This run uses the ASAP7 PDK with modified .lib files. The gates' delay, capacitance and power values were changed, so the results differ from those of the original ASAP7. The other PDK files (.lef, .gds, wire RC) are unchanged.

--- src/rtl/gray_pkg.sv ---
// Shared Gray-code helpers and synchroniser depth for the dual-clock FIFO pointer logic.
package gray_pkg;

    localparam int SYNC_STAGES = 2;
    localparam int GRAY_MAX_W  = 32;

    typedef logic [GRAY_MAX_W-1:0] gray_word_t;

    // Callers zero-extend into gray_word_t and truncate the result back to their width.
    function automatic gray_word_t bin2gray(input gray_word_t b);
        return b ^ (b >> 1);
    endfunction

    function automatic gray_word_t gray2bin(input gray_word_t g);
        gray_word_t b;
        b[GRAY_MAX_W-1] = g[GRAY_MAX_W-1];
        for (int i = GRAY_MAX_W - 2; i >= 0; i--) begin
            b[i] = b[i+1] ^ g[i];
        end
        return b;
    endfunction

endpackage

--- src/rtl/gray_sync.sv ---
// Multi-flop synchroniser for a Gray-coded pointer crossing into the local clock domain.
module gray_sync
    import gray_pkg::*;
#(
    parameter int WIDTH  = 4,
    parameter int STAGES = SYNC_STAGES
) (
    input  logic             clk,
    input  logic             rst_n,
    input  logic [WIDTH-1:0] d,
    output logic [WIDTH-1:0] q
);

    logic [WIDTH-1:0] chain [STAGES];

    // Plain flop chain: nothing may sit between stages on a crossing path.
    always_ff @(posedge clk or negedge rst_n) begin
        if (!rst_n) begin
            for (int i = 0; i < STAGES; i++) begin
                chain[i] <= '0;
            end
        end else begin
            chain[0] <= d;
            for (int i = 1; i < STAGES; i++) begin
                chain[i] <= chain[i-1];
            end
        end
    end

    assign q = chain[STAGES-1];

endmodule

--- src/rtl/gray_wptr_gen.sv ---
// Write-side FIFO pointer: binary write pointer, registered Gray pointer out, synchronised full flag.
// Optional macro GRAY_WPTR_LEVEL_EN adds a pessimistic fill_level output.
module gray_wptr_gen
    import gray_pkg::*;
#(
    parameter int ADDR_WIDTH = 3,
    parameter int PTR_WIDTH  = ADDR_WIDTH + 1
) (
    input  logic                  clk,
    input  logic                  rst_n,
    input  logic                  push_valid,
    output logic                  push_ready,
    output logic [ADDR_WIDTH-1:0] waddr,
    output logic [PTR_WIDTH-1:0]  wptr_gray,
    input  logic [PTR_WIDTH-1:0]  rptr_gray,
    output logic                  full
`ifdef GRAY_WPTR_LEVEL_EN
    ,
    output logic [PTR_WIDTH-1:0]  fill_level
`endif
);

    logic [PTR_WIDTH-1:0] wbin;
    logic [PTR_WIDTH-1:0] wbin_next;
    logic [PTR_WIDTH-1:0] wgray_next;
    logic [PTR_WIDTH-1:0] rq2;
    logic [PTR_WIDTH-1:0] full_match;
    logic                 accept;

    gray_sync #(
        .WIDTH  (PTR_WIDTH),
        .STAGES (SYNC_STAGES)
    ) u_rptr_sync (
        .clk   (clk),
        .rst_n (rst_n),
        .d     (rptr_gray),
        .q     (rq2)
    );

    assign accept     = push_valid & ~full;
    assign wbin_next  = wbin + PTR_WIDTH'(accept);
    assign wgray_next = PTR_WIDTH'(bin2gray(gray_word_t'(wbin_next)));

    // Full when the write pointer is exactly one lap ahead: top two Gray bits inverted, rest equal.
    assign full_match = {~rq2[PTR_WIDTH-1:PTR_WIDTH-2], rq2[PTR_WIDTH-3:0]};

    always_ff @(posedge clk or negedge rst_n) begin
        if (!rst_n) begin
            wbin      <= '0;
            wptr_gray <= '0;
            full      <= 1'b0;
        end else begin
            wbin      <= wbin_next;
            wptr_gray <= wgray_next;
            full      <= (wgray_next == full_match);
        end
    end

    assign push_ready = ~full;
    assign waddr      = wbin[ADDR_WIDTH-1:0];

`ifdef GRAY_WPTR_LEVEL_EN
    // Read pointer is stale by the sync latency, so this over-reports occupancy.
    assign fill_level = wbin - PTR_WIDTH'(gray2bin(gray_word_t'(rq2)));
`endif

endmodule

--- config.mk ---
export PLATFORM = asap7
export DESIGN_NAME = gray_wptr_gen
export DESIGN_NICKNAME = d
export VERILOG_FILES = /design/src/rtl/gray_pkg.sv /design/src/rtl/gray_sync.sv /design/src/rtl/gray_wptr_gen.sv
export SDC_FILE = /design/constraint.sdc
export NUM_CORES = 1
export LEC_CHECK = 0
export BC_NLDM_LIB_FILES = /design/modified/asap7sc7p5t_AO_RVT_FF_nldm_211120.lib /design/modified/asap7sc7p5t_INVBUF_RVT_FF_nldm_220122.lib /design/modified/asap7sc7p5t_OA_RVT_FF_nldm_211120.lib /design/modified/asap7sc7p5t_SIMPLE_RVT_FF_nldm_211120.lib /design/modified/asap7sc7p5t_SEQ_RVT_FF_nldm_220123.lib
export CAP_MARGIN = 40
export CORE_MARGIN = 2.5
export CORE_UTILIZATION = 59
export CORNER = BC
export DETAILED_ROUTE_END_ITERATION = 16
export DONT_BUFFER_PORTS = 1
export PLACE_DENSITY = 0.77
export SLEW_MARGIN = 15
export SYNTH_ARGS = -nofsm -noshare
export SYNTH_HDL_FRONTEND = slang
export SYNTH_SLANG_ARGS = --single-unit
--- constraint.sdc ---
# times in ps, capacitances in fF
create_clock -name clk -period 300 [get_ports clk]
set_input_delay 15 -clock clk [delete_from_list [all_inputs] [get_ports clk]]
set_output_delay 15 -clock clk [all_outputs]
set_load 1 [all_outputs]
--- asap7_excerpts/config.mk ---
# Excerpt of asap7/config.mk
# The design's config.mk overrides what is set with ?=.
export DONT_USE_CELLS          = *x1p*_ASAP7* *xp*_ASAP7*
export DONT_USE_CELLS          += SDF* ICG*
export IO_PLACER_H             ?= M4
export IO_PLACER_V             ?= M5
export PLACE_DENSITY ?= 0.60
export MIN_ROUTING_LAYER       ?= M2
export MIN_CLK_ROUTING_LAYER   ?= M4
export MAX_ROUTING_LAYER       ?= M7
--- asap7_excerpts/tech.lef ---
# Excerpt of asap7/lef/asap7_tech_1x_201209.lef
LAYER M1
  TYPE ROUTING ;
  DIRECTION VERTICAL ;
  PITCH 0.036 ;
  WIDTH 0.018 ;
END M1
LAYER M2
  TYPE ROUTING ;
  DIRECTION HORIZONTAL ;
  WIDTH 0.018 ;
  PITCH 0.045 0.036 ;
END M2
LAYER M3
  TYPE ROUTING ;
  DIRECTION VERTICAL ;
  PITCH 0.036 ;
  WIDTH 0.018 ;
END M3
LAYER M4
  TYPE ROUTING ;
  DIRECTION HORIZONTAL ;
  PITCH 0.048 ;
  WIDTH 0.024 ;
END M4
LAYER M5
  TYPE ROUTING ;
  DIRECTION VERTICAL ;
  PITCH 0.048 ;
  WIDTH 0.024 ;
END M5
LAYER M6
  TYPE ROUTING ;
  DIRECTION HORIZONTAL ;
  PITCH 0.064 ;
  WIDTH 0.032 ;
END M6
LAYER M7
  TYPE ROUTING ;
  DIRECTION VERTICAL ;
  PITCH 0.064 ;
  WIDTH 0.032 ;
  TYPE ROUTING ;
  DIRECTION VERTICAL ;
END M7
# Excerpt of asap7/lef/asap7sc7p5t_28_R_1x_220121a.lef
SITE asap7sc7p5t
  CLASS CORE ;
  SIZE 0.054 BY 0.270 ;
END asap7sc7p5t
--- asap7_excerpts/setRC.tcl ---
# Excerpt of asap7/setRC.tcl
# Resistance in kohm and capacitance in fF, per um of wire. Final timing uses extracted values instead.
set_layer_rc -layer M2 -resistance 4.62311E-02 -capacitance 1.84542E-01
set_layer_rc -layer M3 -resistance 3.63251E-02 -capacitance 1.53955E-01
set_layer_rc -layer M4 -resistance 2.03083E-02 -capacitance 1.89434E-01
set_layer_rc -layer M5 -resistance 1.93005E-02 -capacitance 1.71593E-01
set_layer_rc -layer M6 -resistance 1.18619E-02 -capacitance 1.76146E-01
set_layer_rc -layer M7 -resistance 1.25311E-02 -capacitance 1.47030E-01
set_wire_rc -signal -resistance 3.23151E-02 -capacitance 1.73323E-01
set_wire_rc -clock -resistance 5.13971E-02 -capacitance 1.44549E-01
--- asap7_excerpts/modified/cells.lib ---
/* modified .lib (not the original values) */
/* Excerpt of the modified library that the flow read. Cells: for some kinds of gate, the type with
   the most instances after synthesis (run 1). It also covers part of the worst setup path after
   synthesis (run 1). Delay tables are given for some arcs of that path, cut to the rows and columns
   near its slews and loads. Further tables are examples, with their first few index points only.
   All files have the units and conditions of the first. Other cells, attributes and tables are
   omitted. */
/* /design/modified/asap7sc7p5t_INVBUF_RVT_FF_nldm_220122.lib (modified) */
library (asap7sc7p5t_INVBUF_RVT_FF_nldm_211120) {
  delay_model : table_lookup;
  capacitive_load_unit (1,ff);
  leakage_power_unit : "1pW";
  time_unit : "1ps";
  voltage_unit : "1V";
  nom_voltage : 0.77;
  lu_table_template (delay_template_7x7_x1) {
    variable_1 : input_net_transition;
    variable_2 : total_output_net_capacitance;
  }
  power_lut_template (power_template_7x7_x1) {
    variable_1 : input_transition_time;
    variable_2 : total_output_net_capacitance;
  }
  cell (INVx1_ASAP7_75t_R) {
    area : 0.04374;
    leakage_power () {
      value : 27.7238;
    }
    pin (Y) {
      direction : output;
      function : "!A";
      timing () {
        related_pin : "A";
        timing_sense : negative_unate;
        timing_type : combinational;
        cell_rise (delay_template_7x7_x1) {
          index_1 ("5, 10");
          index_2 ("0.72, 1.44, 2.88");
          values ( \
            "7.05284, 9.73459, 14.9859", \
            "9.05991, 12.0182, 17.2458" \
          );
        }
      }
      internal_power () {
        related_pin : "A";
        rise_power (power_template_7x7_x1) {
          index_1 ("5, 10");
          index_2 ("0.72, 1.44");
          values ( \
            "0.129575, 0.13345", \
            "0.124758, 0.12709" \
          );
        }
      }
    }
    pin (A) {
      direction : input;
      capacitance : 0.923017;
    }
  }
}
/* /design/modified/asap7sc7p5t_OA_RVT_FF_nldm_211120.lib (modified) */
library (asap7sc7p5t_OA_RVT_FF_nldm_211120) {
  lu_table_template (delay_template_7x7_x1) {
    variable_1 : input_net_transition;
    variable_2 : total_output_net_capacitance;
  }
  cell (OA21x2_ASAP7_75t_R) {
    area : 0.10206;
    leakage_power () {
      value : 127.864;
    }
    pin (Y) {
      direction : output;
      function : "(A1 * B) + (A2 * B)";
      timing () {
        related_pin : "A1";
        timing_sense : positive_unate;
        timing_type : combinational;
        cell_rise (delay_template_7x7_x1) {
          index_1 ("5, 10, 20");
          index_2 ("1.44, 2.88");
          values ( \
            "28.0886, 32.6333", \
            "30.7132, 35.259", \
            "35.7452, 40.2442" \
          );
        }
      }
    }
    pin (A1) {
      direction : input;
      capacitance : 0.729661;
    }
    pin (A2) {
      direction : input;
      capacitance : 0.765218;
    }
    pin (B) {
      direction : input;
      capacitance : 0.750859;
    }
  }
}
/* /design/modified/asap7sc7p5t_SIMPLE_RVT_FF_nldm_211120.lib (modified) */
library (asap7sc7p5t_SIMPLE_RVT_FF_nldm_250407) {
  lu_table_template (delay_template_7x7) {
    variable_1 : input_net_transition;
    variable_2 : total_output_net_capacitance;
  }
  power_lut_template (power_template_7x7) {
    variable_1 : input_transition_time;
    variable_2 : total_output_net_capacitance;
  }
  cell (AND4x2_ASAP7_75t_R) {
    area : 0.11664;
    cell_leakage_power : 114.713;
    leakage_power () {
      value : 114.713;
    }
    pin (Y) {
      direction : output;
      function : "(A * B * C * D)";
      timing () {
        related_pin : "B";
        timing_sense : positive_unate;
        timing_type : combinational;
        cell_rise (delay_template_7x7) {
          index_1 ("10, 20");
          index_2 ("1.44, 2.88, 5.76");
          values ( \
            "31.7546, 35.7467, 42.2419", \
            "34.2094, 38.1941, 44.6836" \
          );
        }
      }
    }
    pin (A) {
      direction : input;
      capacitance : 0.781649;
    }
    pin (B) {
      direction : input;
      capacitance : 0.730234;
    }
    pin (C) {
      direction : input;
      capacitance : 0.727527;
    }
    pin (D) {
      direction : input;
      capacitance : 0.748627;
    }
  }
  cell (NAND2x2_ASAP7_75t_R) {
    area : 0.1458;
    cell_leakage_power : 108.075;
    leakage_power () {
      value : 108.075;
    }
    pin (Y) {
      direction : output;
      function : "(!A) + (!B)";
      timing () {
        related_pin : "A";
        timing_sense : negative_unate;
        timing_type : combinational;
        cell_rise (delay_template_7x7) {
          index_1 ("5, 10, 20");
          index_2 ("1.44, 2.88");
          values ( \
            "13.6329, 17.2042", \
            "16.5471, 20.1399", \
            "21.6386, 25.9392" \
          );
        }
      }
    }
    pin (A) {
      direction : input;
      capacitance : 2.37197;
    }
    pin (B) {
      direction : input;
      capacitance : 2.51059;
    }
  }
  cell (NOR2x2_ASAP7_75t_R) {
    area : 0.1458;
    cell_leakage_power : 75.2336;
    leakage_power () {
      value : 75.2336;
    }
    pin (Y) {
      direction : output;
      function : "(!A * !B)";
      timing () {
        related_pin : "A";
        timing_sense : negative_unate;
        timing_type : combinational;
        cell_rise (delay_template_7x7) {
          index_1 ("5, 10");
          index_2 ("1.44, 2.88");
          values ( \
            "10.8592, 13.9251", \
            "12.7701, 15.9426" \
          );
        }
      }
    }
    pin (A) {
      direction : input;
      capacitance : 2.27697;
    }
    pin (B) {
      direction : input;
      capacitance : 2.40471;
    }
  }
  cell (OR2x6_ASAP7_75t_R) {
    area : 0.17496;
    cell_leakage_power : 334.229;
    leakage_power () {
      value : 334.229;
    }
    pin (Y) {
      direction : output;
      function : "(A) + (B)";
      timing () {
        related_pin : "A";
        timing_sense : positive_unate;
        timing_type : combinational;
        cell_fall (delay_template_7x7) {
          index_1 ("40, 80");
          index_2 ("2.88, 5.76");
          values ( \
            "48.4326, 51.9936", \
            "61.0975, 64.8011" \
          );
        }
      }
    }
    pin (A) {
      direction : input;
      capacitance : 1.14635;
    }
    pin (B) {
      direction : input;
      capacitance : 1.14146;
    }
  }
  cell (OR3x2_ASAP7_75t_R) {
    area : 0.10206;
    pin (Y) {
      direction : output;
      function : "(A) + (B) + (C)";
      timing () {
        related_pin : "C";
        timing_sense : positive_unate;
        timing_type : combinational;
        cell_fall (delay_template_7x7) {
          index_1 ("10, 20");
          index_2 ("2.88, 5.76, 11.52");
          values ( \
            "48.859, 57.0151, 70.739", \
            "51.792, 59.9602, 73.6676" \
          );
        }
      }
    }
    pin (A) {
      direction : input;
      capacitance : 0.674208;
    }
    pin (B) {
      direction : input;
      capacitance : 0.631528;
    }
    pin (C) {
      direction : input;
      capacitance : 0.66271;
    }
  }
  cell (TIEHIx1_ASAP7_75t_R) {
    area : 0.04374;
    cell_leakage_power : 1.27997;
    leakage_power () {
      value : 1.27997;
    }
    pin (H) {
      direction : output;
      function : "1";
    }
  }
  cell (XNOR2x1_ASAP7_75t_R) {
    area : 0.17496;
    pin (Y) {
      direction : output;
      function : "(A * B) + (!A * !B)";
      timing () {
        related_pin : "A";
        timing_sense : non_unate;
        timing_type : combinational;
        cell_rise (delay_template_7x7) {
          index_1 ("10, 20, 40, 80");
          index_2 ("0.72, 1.44");
          values ( \
            "10.5982, 12.8916", \
            "13.52, 16.3631", \
            "17.5577, 21.2242", \
            "23.3786, 28.0203" \
          );
        }
      }
    }
    pin (A) {
      direction : input;
      capacitance : 1.9334;
    }
    pin (B) {
      direction : input;
      capacitance : 1.95413;
    }
  }
  cell (XNOR2x2_ASAP7_75t_R) {
    area : 0.16038;
    cell_leakage_power : 143.559;
    leakage_power () {
      value : 143.559;
    }
    pin (Y) {
      direction : output;
      function : "(A * B) + (!A * !B)";
      internal_power () {
        related_pin : "B";
        rise_power (power_template_7x7) {
          index_1 ("5, 10, 20");
          index_2 ("1.44, 2.88");
          values ( \
            "1.69126, 1.71795", \
            "1.67511, 1.7002", \
            "1.66531, 1.69091" \
          );
        }
      }
    }
    pin (A) {
      direction : input;
      capacitance : 1.24458;
    }
    pin (B) {
      direction : input;
      capacitance : 1.16649;
    }
  }
}
/* /design/modified/asap7sc7p5t_SEQ_RVT_FF_nldm_220123.lib (modified) */
library (asap7sc7p5t_SEQ_RVT_FF_nldm_220123) {
  lu_table_template (delay_template_7x7) {
    variable_1 : input_net_transition;
    variable_2 : total_output_net_capacitance;
  }
  power_lut_template (passive_power_template_7x1) {
    variable_1 : input_transition_time;
  }
  cell (DFFASRHQNx1_ASAP7_75t_R) {
    area : 0.37908;
    leakage_power () {
      value : 257.406;
    }
    pin (QN) {
      direction : output;
      function : "IQN";
      timing () {
        related_pin : "CLK";
        timing_sense : non_unate;
        timing_type : rising_edge;
        cell_fall (delay_template_7x7) {
          index_1 ("5, 10");
          index_2 ("2.88, 5.76");
          values ( \
            "55.6404, 67.104", \
            "57.4705, 68.9306" \
          );
        }
      }
    }
    pin (CLK) {
      direction : input;
      capacitance : 0.669192;
      internal_power () {
        when : "(!D * !RESETN * !SETN * !QN)";
        rise_power (passive_power_template_7x1) {
          index_1 ("5, 10, 20");
          values ( \
            "0.42147, 0.415372, 0.409465" \
          );
        }
      }
    }
    pin (D) {
      direction : input;
      capacitance : 0.829161;
    }
    pin (RESETN) {
      direction : input;
      capacitance : 1.06787;
    }
    pin (SETN) {
      direction : input;
      capacitance : 1.54873;
    }
    ff (IQN,IQNN) {
      clear : "!SETN";
      clocked_on : "CLK";
      next_state : "!D";
      preset : "!RESETN";
    }
  }
}
The following results are with the modified .lib, not the original.
-- Cells and area after synthesis (run 1), for the excerpt's cell types
- instances and area (cell ; count ; total area (µm²)):
    DFFASRHQNx1 ; 16 ; 6.065
    INVx1 ; 12 ; 0.525
    XNOR2x2 ; 9 ; 1.443
    XNOR2x1 ; 2 ; 0.350
    OA21x2 ; 2 ; 0.204
    OR2x6 ; 1 ; 0.175
    NAND2x2 ; 1 ; 0.146
    NOR2x2 ; 1 ; 0.146
    AND4x2 ; 1 ; 0.117
    OR3x2 ; 1 ; 0.102
    TIEHIx1 ; 1 ; 0.044
    other types (4) ; 6 ; 0.773
    total ; 53 ; 10.089

-- Slew, load and delay along the worst setup path after synthesis (run 1)
Ideal clock, no wire load.
- path type: register to register
- launch clock arrival: 0.0 ps
- arc by arc (cell ; arc ; edge in and out ; slew at the input (ps) ; fanout ; load capacitance (fF) ; arc delay (ps) ; output arrival (ps)):
    DFFASRHQNx1 ; CLK -> QN ; rise -> fall ; 0.0 ; 5 ; 5.11 ; 62.7 ; 62.7
    OR2x6 ; A -> Y ; fall -> fall ; 44.5 ; 3 ; 2.02 ; 48.8 ; 111.5
    OR3x2 ; C -> Y ; fall -> fall ; 14.6 ; 2 ; 2.99 ; 50.5 ; 162.0
    XNOR2x1 ; A -> Y ; fall -> rise ; 25.3 ; 1 ; 0.73 ; 14.6 ; 176.6
    AND4x2 ; B -> Y ; rise -> rise ; 17.5 ; 1 ; 0.83 ; 31.9 ; 208.5
- arrival: 208.5 ps
- required time: 282.0 ps
- path slack: 73.4 ps

The following results are with the modified .lib, not the original.
==> impl_metrics.ini, run 1 <==
[sta]
clock_skew_ps = 3.797
hold_viol = 0
setup_viol = 0
maxSlewViolCount = 0
finalCritPeriodShare = 0.7907
worst_slew_pin_slew_ps = 74.20
rsz0062_at_grt = no
fin_crit_ps = 237.2
fmax_mhz = 4215
tns_ps = 0
max-slew-margin-rel = 0.7681

[synthesis]
yosysMostFrequentCell = DFFASRHQNx1
ys.warnings.count = 1
synth_top_area_cell = DFFASRHQNx1
avgSynthCellArea_um2 = 0.1904
synth_top_cells_by_count = DFFASRHQNx1 (16), INVx1 (12), XNOR2x2 (9)
synth-seq-cells = 16
async_flop_share = 1.000
seq_area_frac_synth = 0.6012
synth_cells = 53
synthDistinctLibCells = 15
ys.flop_type = DFFASRHQNx1
synth_area_um2 = 10.09
yosys-top-cells-area = DFFASRHQNx1 (60%), XNOR2x2 (14%), INVx1 (5.2%), XOR2x2 (4.8%), XNOR2x1 (3.5%)
synth_top_area_frac = 0.6012

[floorplanning]
start_util = 0.6590
dieArea_um2 = 83.45
core_um2 = 15.31
die_x_um = 9.135
ios = 16
die_h_um = 9.135
rows = 14

[setup_path]
start_kind = flip-flop
cp.arrival_ps = 264
critPathRequiredTime_ps = 326
critPathMaxFanout = 6
end_kind = flip-flop
worstRegToRegCells = 4
critical_path_class = flip-flop to flip-flop

[final_layout]
fin_nets = 99
diodes = 0
area_delta_synth_final_pct = 30.50
drive_gt1_frac = 0.4778
fill_cells = 52
finish.utilization = 0.8600

[pwr]
vdd_ir_drop_max_uv = 9551
p_leak_nw = 6.939
powerDensity_nw_per_um2 = 32040

[clock_network]
cts_root_buf = BUFx2
cts_sinks = 16
postCtsSetupRepairBufs = 0
clkLatencyLatePin_ps = 41
cts.path.max_buffers = 2
h-tree-depth = 1
cts_repair_resize_count = 0
clk_pin_slew_ps = 29
numCtsBuffers = 3
cts_tree = built

[grt]
grt_start_max_net_pins = 17
grt_util_all_layers = 0.02715
grt_pass1_vias = 547
grt_pass1_wl_um = 276
grt_overflow = 0

[detailed_routing]
route.vias.total = 566
dr.first_iter.drc_count = 8
drc = 0
ant_nets = 0
avgRoutedWirePerCell_um = 1.466
routed_wl_um = 173
drt_pass1_iterations = 4
vias_per_cell = 4.797
wl_m4_um = 31
wl_m2_um = 49
wl_m3_um = 84

[run_status]
status = finished clean

[place]
dp_hpwl_um = 117.7
io_buffers = 0
gp_congestion = 0.4619

[min_path]
hold_path_class = primary input to asynchronous set/reset pin

[flow_run]
cap_violations = 0
[kinds of logic (layout without fill, tap and decap cells)]
| logic type | after synthesis | after routing | synth area share |
|---|---|---|---|
| AO/OA/AOI/OAI | 2 | 2 | 0.02023 |
| XOR/XNOR | 14 | 14 | 0.2254 |
| other | 1 | 16 | 0.004335 |
| AND/OR/NAND/NOR | 8 | 8 | 0.09682 |
| flip-flops | 16 | 16 | 0.6012 |
| buffers and inverters | 12 | 34 | 0.05202 |
[cell usage in the layout (no fill, tap or decap)]
cell type / instances
AND4x2: 1
INVx1: 12
AND2x2: 1
NAND2x2: 1
XOR2x2: 3
OR3x2: 1
XNOR2x1: 2
OR2x6: 1
NOR2x2: 1
NOR2x1: 1
OA21x2: 2
DFFASRHQNx1: 16
TIEHIx1: 16
BUFx2: 22
OR2x4: 1
XNOR2x2: 9
[power by group]
part | leakage, nW | internal [W] | switching [W]
registers | 2.55 | 0.000136 | 0.0000271
logic | 4.26 | 0.000139 | 0.0000743
clock network | 0.123 | 0.0000164 | 0.0000290
total | 6.94 | 0.000292 | 0.000130
[metrics by stage]
step	total power [W]	std cells	setup WS [ps]	hold slack [ps]	cell area, um2
2_1_floorplan	0.0003588	68	73.45	-5.115	10.75
3_3_place_gp	0.0003700	96	68.95	-4.629	11.56
3_5_place_dp	0.0003721	96	67.84	-4.660	11.56
4_1_cts	0.0004219	118	63.34	7.060	13.17
5_1_grt	0.0004333	118	57.69	5.462	13.17
6_report	0.0004219	118	62.78	5.492	13.17
[timing repair]
item                                    4_1_cts  5_1_grt
hold buffers                                 19        0
endpoints found under the setup margin        0        0
endpoints found under the hold margin        20        0
[critical path, cell delays in order, from the launching register on]
cell	delay (ps)
DFFASRHQNx1	70
NAND2x2	44
NOR2x1	39
XNOR2x2	37
XOR2x2	30
[final timing paths]
kind | startpoint | to | slack [ps]
setup reg to reg | full | wptr_gray[0] | 63
setup / recovery | full | wptr_gray[0] | 63
min in group clk | push_valid | wbin[0] | 13
hold reg to reg | u_rptr_sync.chain[4] | u_rptr_sync.q[0] | 43
max in group asynchronous | rst_n | wptr_gray[1] | 276
hold / removal | rst_n | u_rptr_sync.chain[4] | 5
[final cells by class]
cell class              instances  area (um2)  area share
multi-input cells              24       3.455      0.2625
repair buffers                 19       1.385      0.1052
inverters                      12      0.5249     0.03987
flip-flops and latches         16       6.065      0.4607
tie cells                      16      0.6998     0.05316
well taps                      28      0.8165     0.06202
clock buffers                   3      0.2187     0.01661
[state kept, by name, summed over array words and instances, names as in the netlist]
name / count
wbin: 4
wptr_gray: 3
full: 1
u_rptr_sync.chain: 4
u_rptr_sync.q: 4
[per-layer routing]
metal	global-route usage	share of wire	up-vias
M7	0	0	-
M6	0	0	0
M5	0.01146	0.040	0
M4	0.02788	0.18	12
M3	0.05330	0.49	42
M2	0.04138	0.28	305
M1	-	-	207
(Power assumes the default switching activity.)
==> run 2, diff against run 1 <==
- CORE_UTILIZATION: 59 -> 53
- PLACE_DENSITY: 0.77 -> 0.73
- clock period: 300 -> 195 ps (I/O delays scaled with it)
The following results are with the modified .lib, not the original.
==> run 2 against run 1 <==
  * Clock power up 54%
  * First-iteration DRC count is the same
  * Fmax grew 9.6%
  * Routed wire length fell by 6.9%
  * Critical path depth unchanged
  * Critical path type unchanged
  * Worst setup slack worse by 84 ps
  * The run now ends with setup timing unresolved
  * Clock skew is 0.80 ps lower
  * Largest cell class unchanged
==> impl_metrics.ini, run 2 (synthesis gave the netlist of run 1 again) <==
[grt]
grt_pass1_vias = 545
grt_pass1_wl_um = 262
grt_start_max_net_pins = 17
grt_overflow = 0
grt_util_all_layers = 0.02488

[pwr]
power.share.clock = 0.101
p_seq_frac = 0.345
powerDensity_nw_per_um2 = 50260
power.internal_w = 0.0004849
vdd_ir_drop_max_uv = 15500
p_leak_nw = 7.367
switching_share = 0.2984
p_sw_w = 0.0002062
p_comb_frac = 0.554

[final_layout]
drive_gt1_frac = 0.5104
fill_cells = 86
area_delta_synth_final_pct = 36.28
final_common_cell = BUFx2
mostFrequentLayoutCells = BUFx2 (22), DFFASRHQNx1 (16), TIEHIx1 (16), INVx1 (12), XNOR2x2 (9)
diodes = 0
finish.utilization = 0.7858
fin_nets = 105

[clock_network]
cts_root_buf = BUFx2
h-tree-depth = 1
numCtsBuffers = 3
postCtsSetupRepairBufs = 0
clkLatencyLatePin_ps = 41
clk_pin_slew_ps = 28
cts.path.max_buffers = 2
cts_sinks = 16
cts_tree = built
cts_repair_resize_count = 0

[place]
io_buffers = 0
dp_hpwl_um = 119.1
gp_congestion = 0.4524

[setup_path]
worst_path_largest_cell_delay_ps = 64
cp.arrival_ps = 243
worstRegToRegCells = 4
worstPathCellList = NAND2x2 > NOR2x1 > XNOR2x2 > XOR2x2
critPathMaxFanout = 6
end_kind = flip-flop
critPathRequiredTime_ps = 222
crit_slowest_cell = DFFASRHQNx1
reg2reg_from = full
critical_path_class = flip-flop to flip-flop
rr_endpoint = wptr_gray[0]
r2r_slack_ps = -21
start_kind = flip-flop

[sta]
clock_skew_ps = 2.998
rsz0062_at_grt = yes
fmax_mhz = 4621
worst_slew_pin_slew_ps = 75.07
maxSlewViolCount = 0
setup_viol = 4
whs_ps = 2.023
finalCritPeriodShare = 1.110
hold_viol = 0
max-slew-margin-rel = 0.7654
fin_ws_ps = -21.39
fin_crit_ps = 216.4

[detailed_routing]
avgRoutedWirePerCell_um = 1.278
route.vias.total = 573
wl_m4_um = 25
wl_m2_um = 49
drt_pass1_iterations = 2
vias_per_cell = 4.548
wl_m3_um = 75
dr.first_iter.drc_count = 8
routed_wl_um = 161
drc = 0
ant_nets = 0

[floorplanning]
ios = 16
die_h_um = 9.363
rows = 15
start_util = 0.5766
core_um2 = 17.50
dieArea_um2 = 87.67
die_x_um = 9.363

[min_path]
hold_path_class = primary input to asynchronous set/reset pin

[flow_run]
cap_violations = 0

[run_status]
violations = setup timing
status = finished, violations left
==> run 2: final cells by class <==
class                      instances  area (um2)  area share
sequential                        16       6.065      0.4411
inverter                          12      0.5249     0.03818
tie                               16      0.6998     0.05090
multi-input combinational         24       3.455      0.2513
timing repair buffer              25       1.910      0.1389
clock buffer                       3      0.2187     0.01591
tap                               30      0.8748     0.06363
==> run 2: routing by layer <==
| metal | vias to the layer above | track usage | part of all wire |
|---|---|---|---|
| M7 | - | 0 | 0 |
| M3 | 27 | 0.04352 | 0.47 |
| M4 | 11 | 0.02315 | 0.16 |
| M6 | 0 | 0 | 0 |
| M2 | 318 | 0.04135 | 0.30 |
| M5 | 0 | 0.01638 | 0.068 |
| M1 | 217 | - | - |
==> run 2: timing repair <==
item / in CTS / in global routing
pin swaps: 1 / 0
setup endpoints to repair: 4 / 7
hold buffers: 19 / 0
endpoints found under the hold margin: 20 / 0
==> run 2: power by group through the flow <==
stage	logic, W	clock network, W	registers (W)
2_1_floorplan	0.000300	0	0.000251
3_3_place_gp	0.000370	0	0.000243
3_5_place_dp	0.000373	0	0.000243
4_1_cts	0.000387	0.0000692	0.000238
5_1_grt	0.000397	0.0000729	0.000240
6_report	0.000383	0.0000696	0.000238
==> run 2: how the worst max path moves through the flow <==
stage / startpoint / end / slack [ps] / depth (start not counted)
after floorplan: wbin[0] / full / -25 / 4
after global placement: full / full / -16 / 4
after detailed placement: full / full / -19 / 4
after CTS: full / wptr_gray[0] / -22 / 4
after global routing: full / wptr_gray[0] / -29 / 4
final: full / wptr_gray[0] / -21 / 4
==> run 2: worst max-delay path, delay by kind of cell (launching register included) <==
family                    cells  cell delay (ps)
xor gates and xnor gates      2               65
and+or+nand+nor               2               72
DFF                           1               64
==> run 2: per-stage QoR <==
stage / TNS (ps) / setup slack (ps) / instances / total power (W) / instance area [um2]
6_report: -60.36 / -21.39 / 126 / 0.0006911 / 13.75
3_5_place_dp: -46.74 / -19.18 / 104 / 0.0006164 / 12.15
3_3_place_gp: -36.59 / -16.40 / 104 / 0.0006129 / 12.15
2_1_floorplan: -51.88 / -25.07 / 68 / 0.0005514 / 10.75
4_1_cts: -62.23 / -21.77 / 126 / 0.0006942 / 13.75
5_1_grt: -97.52 / -28.54 / 126 / 0.0007098 / 13.75
==> run 3, diff against run 2 <==
--- a/constraint.sdc
+++ b/constraint.sdc
@@ -4,2 +4,2 @@
 set_output_delay 9.75 -clock clk [all_outputs]
-set_load 1 [all_outputs]
+set_load 10 [all_outputs]
The following results are with the modified .lib, not the original.
==> run 3 against run 2 <==
  * The run ends with hold timing, setup timing unresolved
  * Largest power group unchanged
  * Critical path depth did not move
  * Final area up 5.3%
  * Non-clock buffer count up 5
  * First-iteration DRC count fell by 38%
  * Register-to-register slack about the same
  * Largest cell class unchanged
==> impl_metrics.ini, run 3 (synthesis gave the netlist of run 1 again) <==
[setup_path]
critPathRequiredTime_ps = 225
crit_slowest_cell = DFFASRHQNx1
start_kind = flip-flop
cpLargestDelayFamily = simple AND/OR/NAND/NOR gates
critical_path_class = flip-flop to flip-flop
worstPathCellList = NAND2x2 > OA21x2 > XNOR2x1 > AND4x2
end_kind = flip-flop
worst_path_largest_cell_delay_ps = 65
crit_buf_inv = 0
critPathMaxFanout = 6
cp.arrival_ps = 247

[flow_run]
cap_violations = 0

[sta]
hold_viol = 6
whs_ps = -0.3428
finalCritPeriodShare = 1.112
setup_viol = 5
rsz0062_at_grt = yes
worst_slew_pin_slew_ps = 89.85
fin_crit_ps = 216.9
maxSlewViolCount = 0
max-slew-margin-rel = 0.7192
fmax_mhz = 4611
clock_skew_ps = 3.489
fin_ws_ps = -21.86

[grt]
grt_pass1_wl_um = 287
grt_util_all_layers = 0.02631
grt_pass1_vias = 625
grt_start_max_net_pins = 17
grt_overflow = 0

[final_layout]
finalNonFillerCells = 132
diodes = 0
mostFrequentLayoutCells = BUFx2 (22), DFFASRHQNx1 (16), TIEHIx1 (16), INVx1 (11)
final_common_cell = BUFx2
drive_gt1_frac = 0.5490
area_delta_synth_final_pct = 43.50
fin_nets = 110

[floorplanning]
die_h_um = 9.363
dieArea_um2 = 87.67
ios = 16
core_um2 = 17.50
die_x_um = 9.363
rows = 15
start_util = 0.5766

[clock_network]
clk_pin_slew_ps = 31
cts_root_buf = BUFx2
cts_sinks = 16
h-tree-depth = 1
clkLatencyLatePin_ps = 42
cts_tree = built
cts.path.max_buffers = 2
numCtsBuffers = 3

[run_status]
violations = hold timing, setup timing
status = finished, violations left

[pwr]
p_leak_nw = 8.200
powerDensity_nw_per_um2 = 61310
vdd_ir_drop_max_uv = 25190

[place]
dp_hpwl_um = 127.7
dp_cells = 108
dp_slack_ps = -18.87
io_buffers = 0
gp_congestion = 0.4536

[detailed_routing]
avgRoutedWirePerCell_um = 1.303
drc = 0
ant_nets = 0
route.vias.total = 567
dr.first_iter.drc_count = 5
vias_per_cell = 4.295
drt_pass1_iterations = 3
routed_wl_um = 172

[min_path]
hold_path_class = primary input to asynchronous set/reset pin
==> run 3: area by class of cell <==
type,count,area [um2]
sequential,16,6.065
clock buffer,4,0.3645
timing repair buffer,30,2.464
inverter,12,0.5540
tie,16,0.6998
tap,30,0.8748
fill,84,3.018
multi-input combinational,24,3.455
==> run 3: what timing repair did <==
action,4_1_cts,5_1_grt
resized for setup,5,0
hold endpoints to repair,20,0
pin swaps,0,2
endpoints found under the setup margin,6,7
setup buffers,1,0
hold buffers,19,0
==> run 3: final timing paths <==
kind                                           start                    to  slack [ps]  cells past startpoint
worst max-delay path                            full                  full         -22                      4
min in group clk                        rptr_gray[2]  u_rptr_sync.chain[6]           7                      4
worst max register to register                  full                  full         -22                      4
max in group asynchronous                      rst_n               wbin[2]         177                      3
worst min register to register  u_rptr_sync.chain[7]      u_rptr_sync.q[3]          41                      1
worst min-delay path                           rst_n  u_rptr_sync.chain[5]        -0.3                      3
==> run 3: tightest hold or removal path, delay by kind of cell <==
kind / cells / cell delay, ps
buf+inv: 3 / 68
==> run 3: layer usage <==
| layer | track usage | vias up | wire length (um) |
|---|---|---|---|
| M7 | 0 | - | 0 |
| M6 | 0 | 0 | 0 |
| M5 | 0.008423 | 0 | 8 |
| M4 | 0.02269 | 8 | 24 |
| M3 | 0.05362 | 31 | 87 |
| M2 | 0.04414 | 299 | 52 |
| M1 | - | 229 | - |
==> run 3: report_power, final <==
part / internal [W] / total, W / switching [W] / leakage (nW)
Sequential: 0.000209 / 0.000239 / 0.0000293 / 2.55
Combinational: 0.000288 / 0.000554 / 0.000266 / 5.40
Clock: 0.0000465 / 0.0000951 / 0.0000486 / 0.245
==> run 3: through the flow <==
stage	util	total power, W	setup TNS [ps]	cell area [um2]
6_report	0.8275	0.0008876	-79.77	14.48
5_1_grt	0.8275	0.0009089	-116.6	14.48
4_1_cts	0.8275	0.0008920	-77.51	14.48
3_5_place_dp	0.7142	0.0007658	-59.67	12.50
3_3_place_gp	0.7142	0.0007600	-44.03	12.50
2_1_floorplan	-	0.0006755	-367.2	10.75
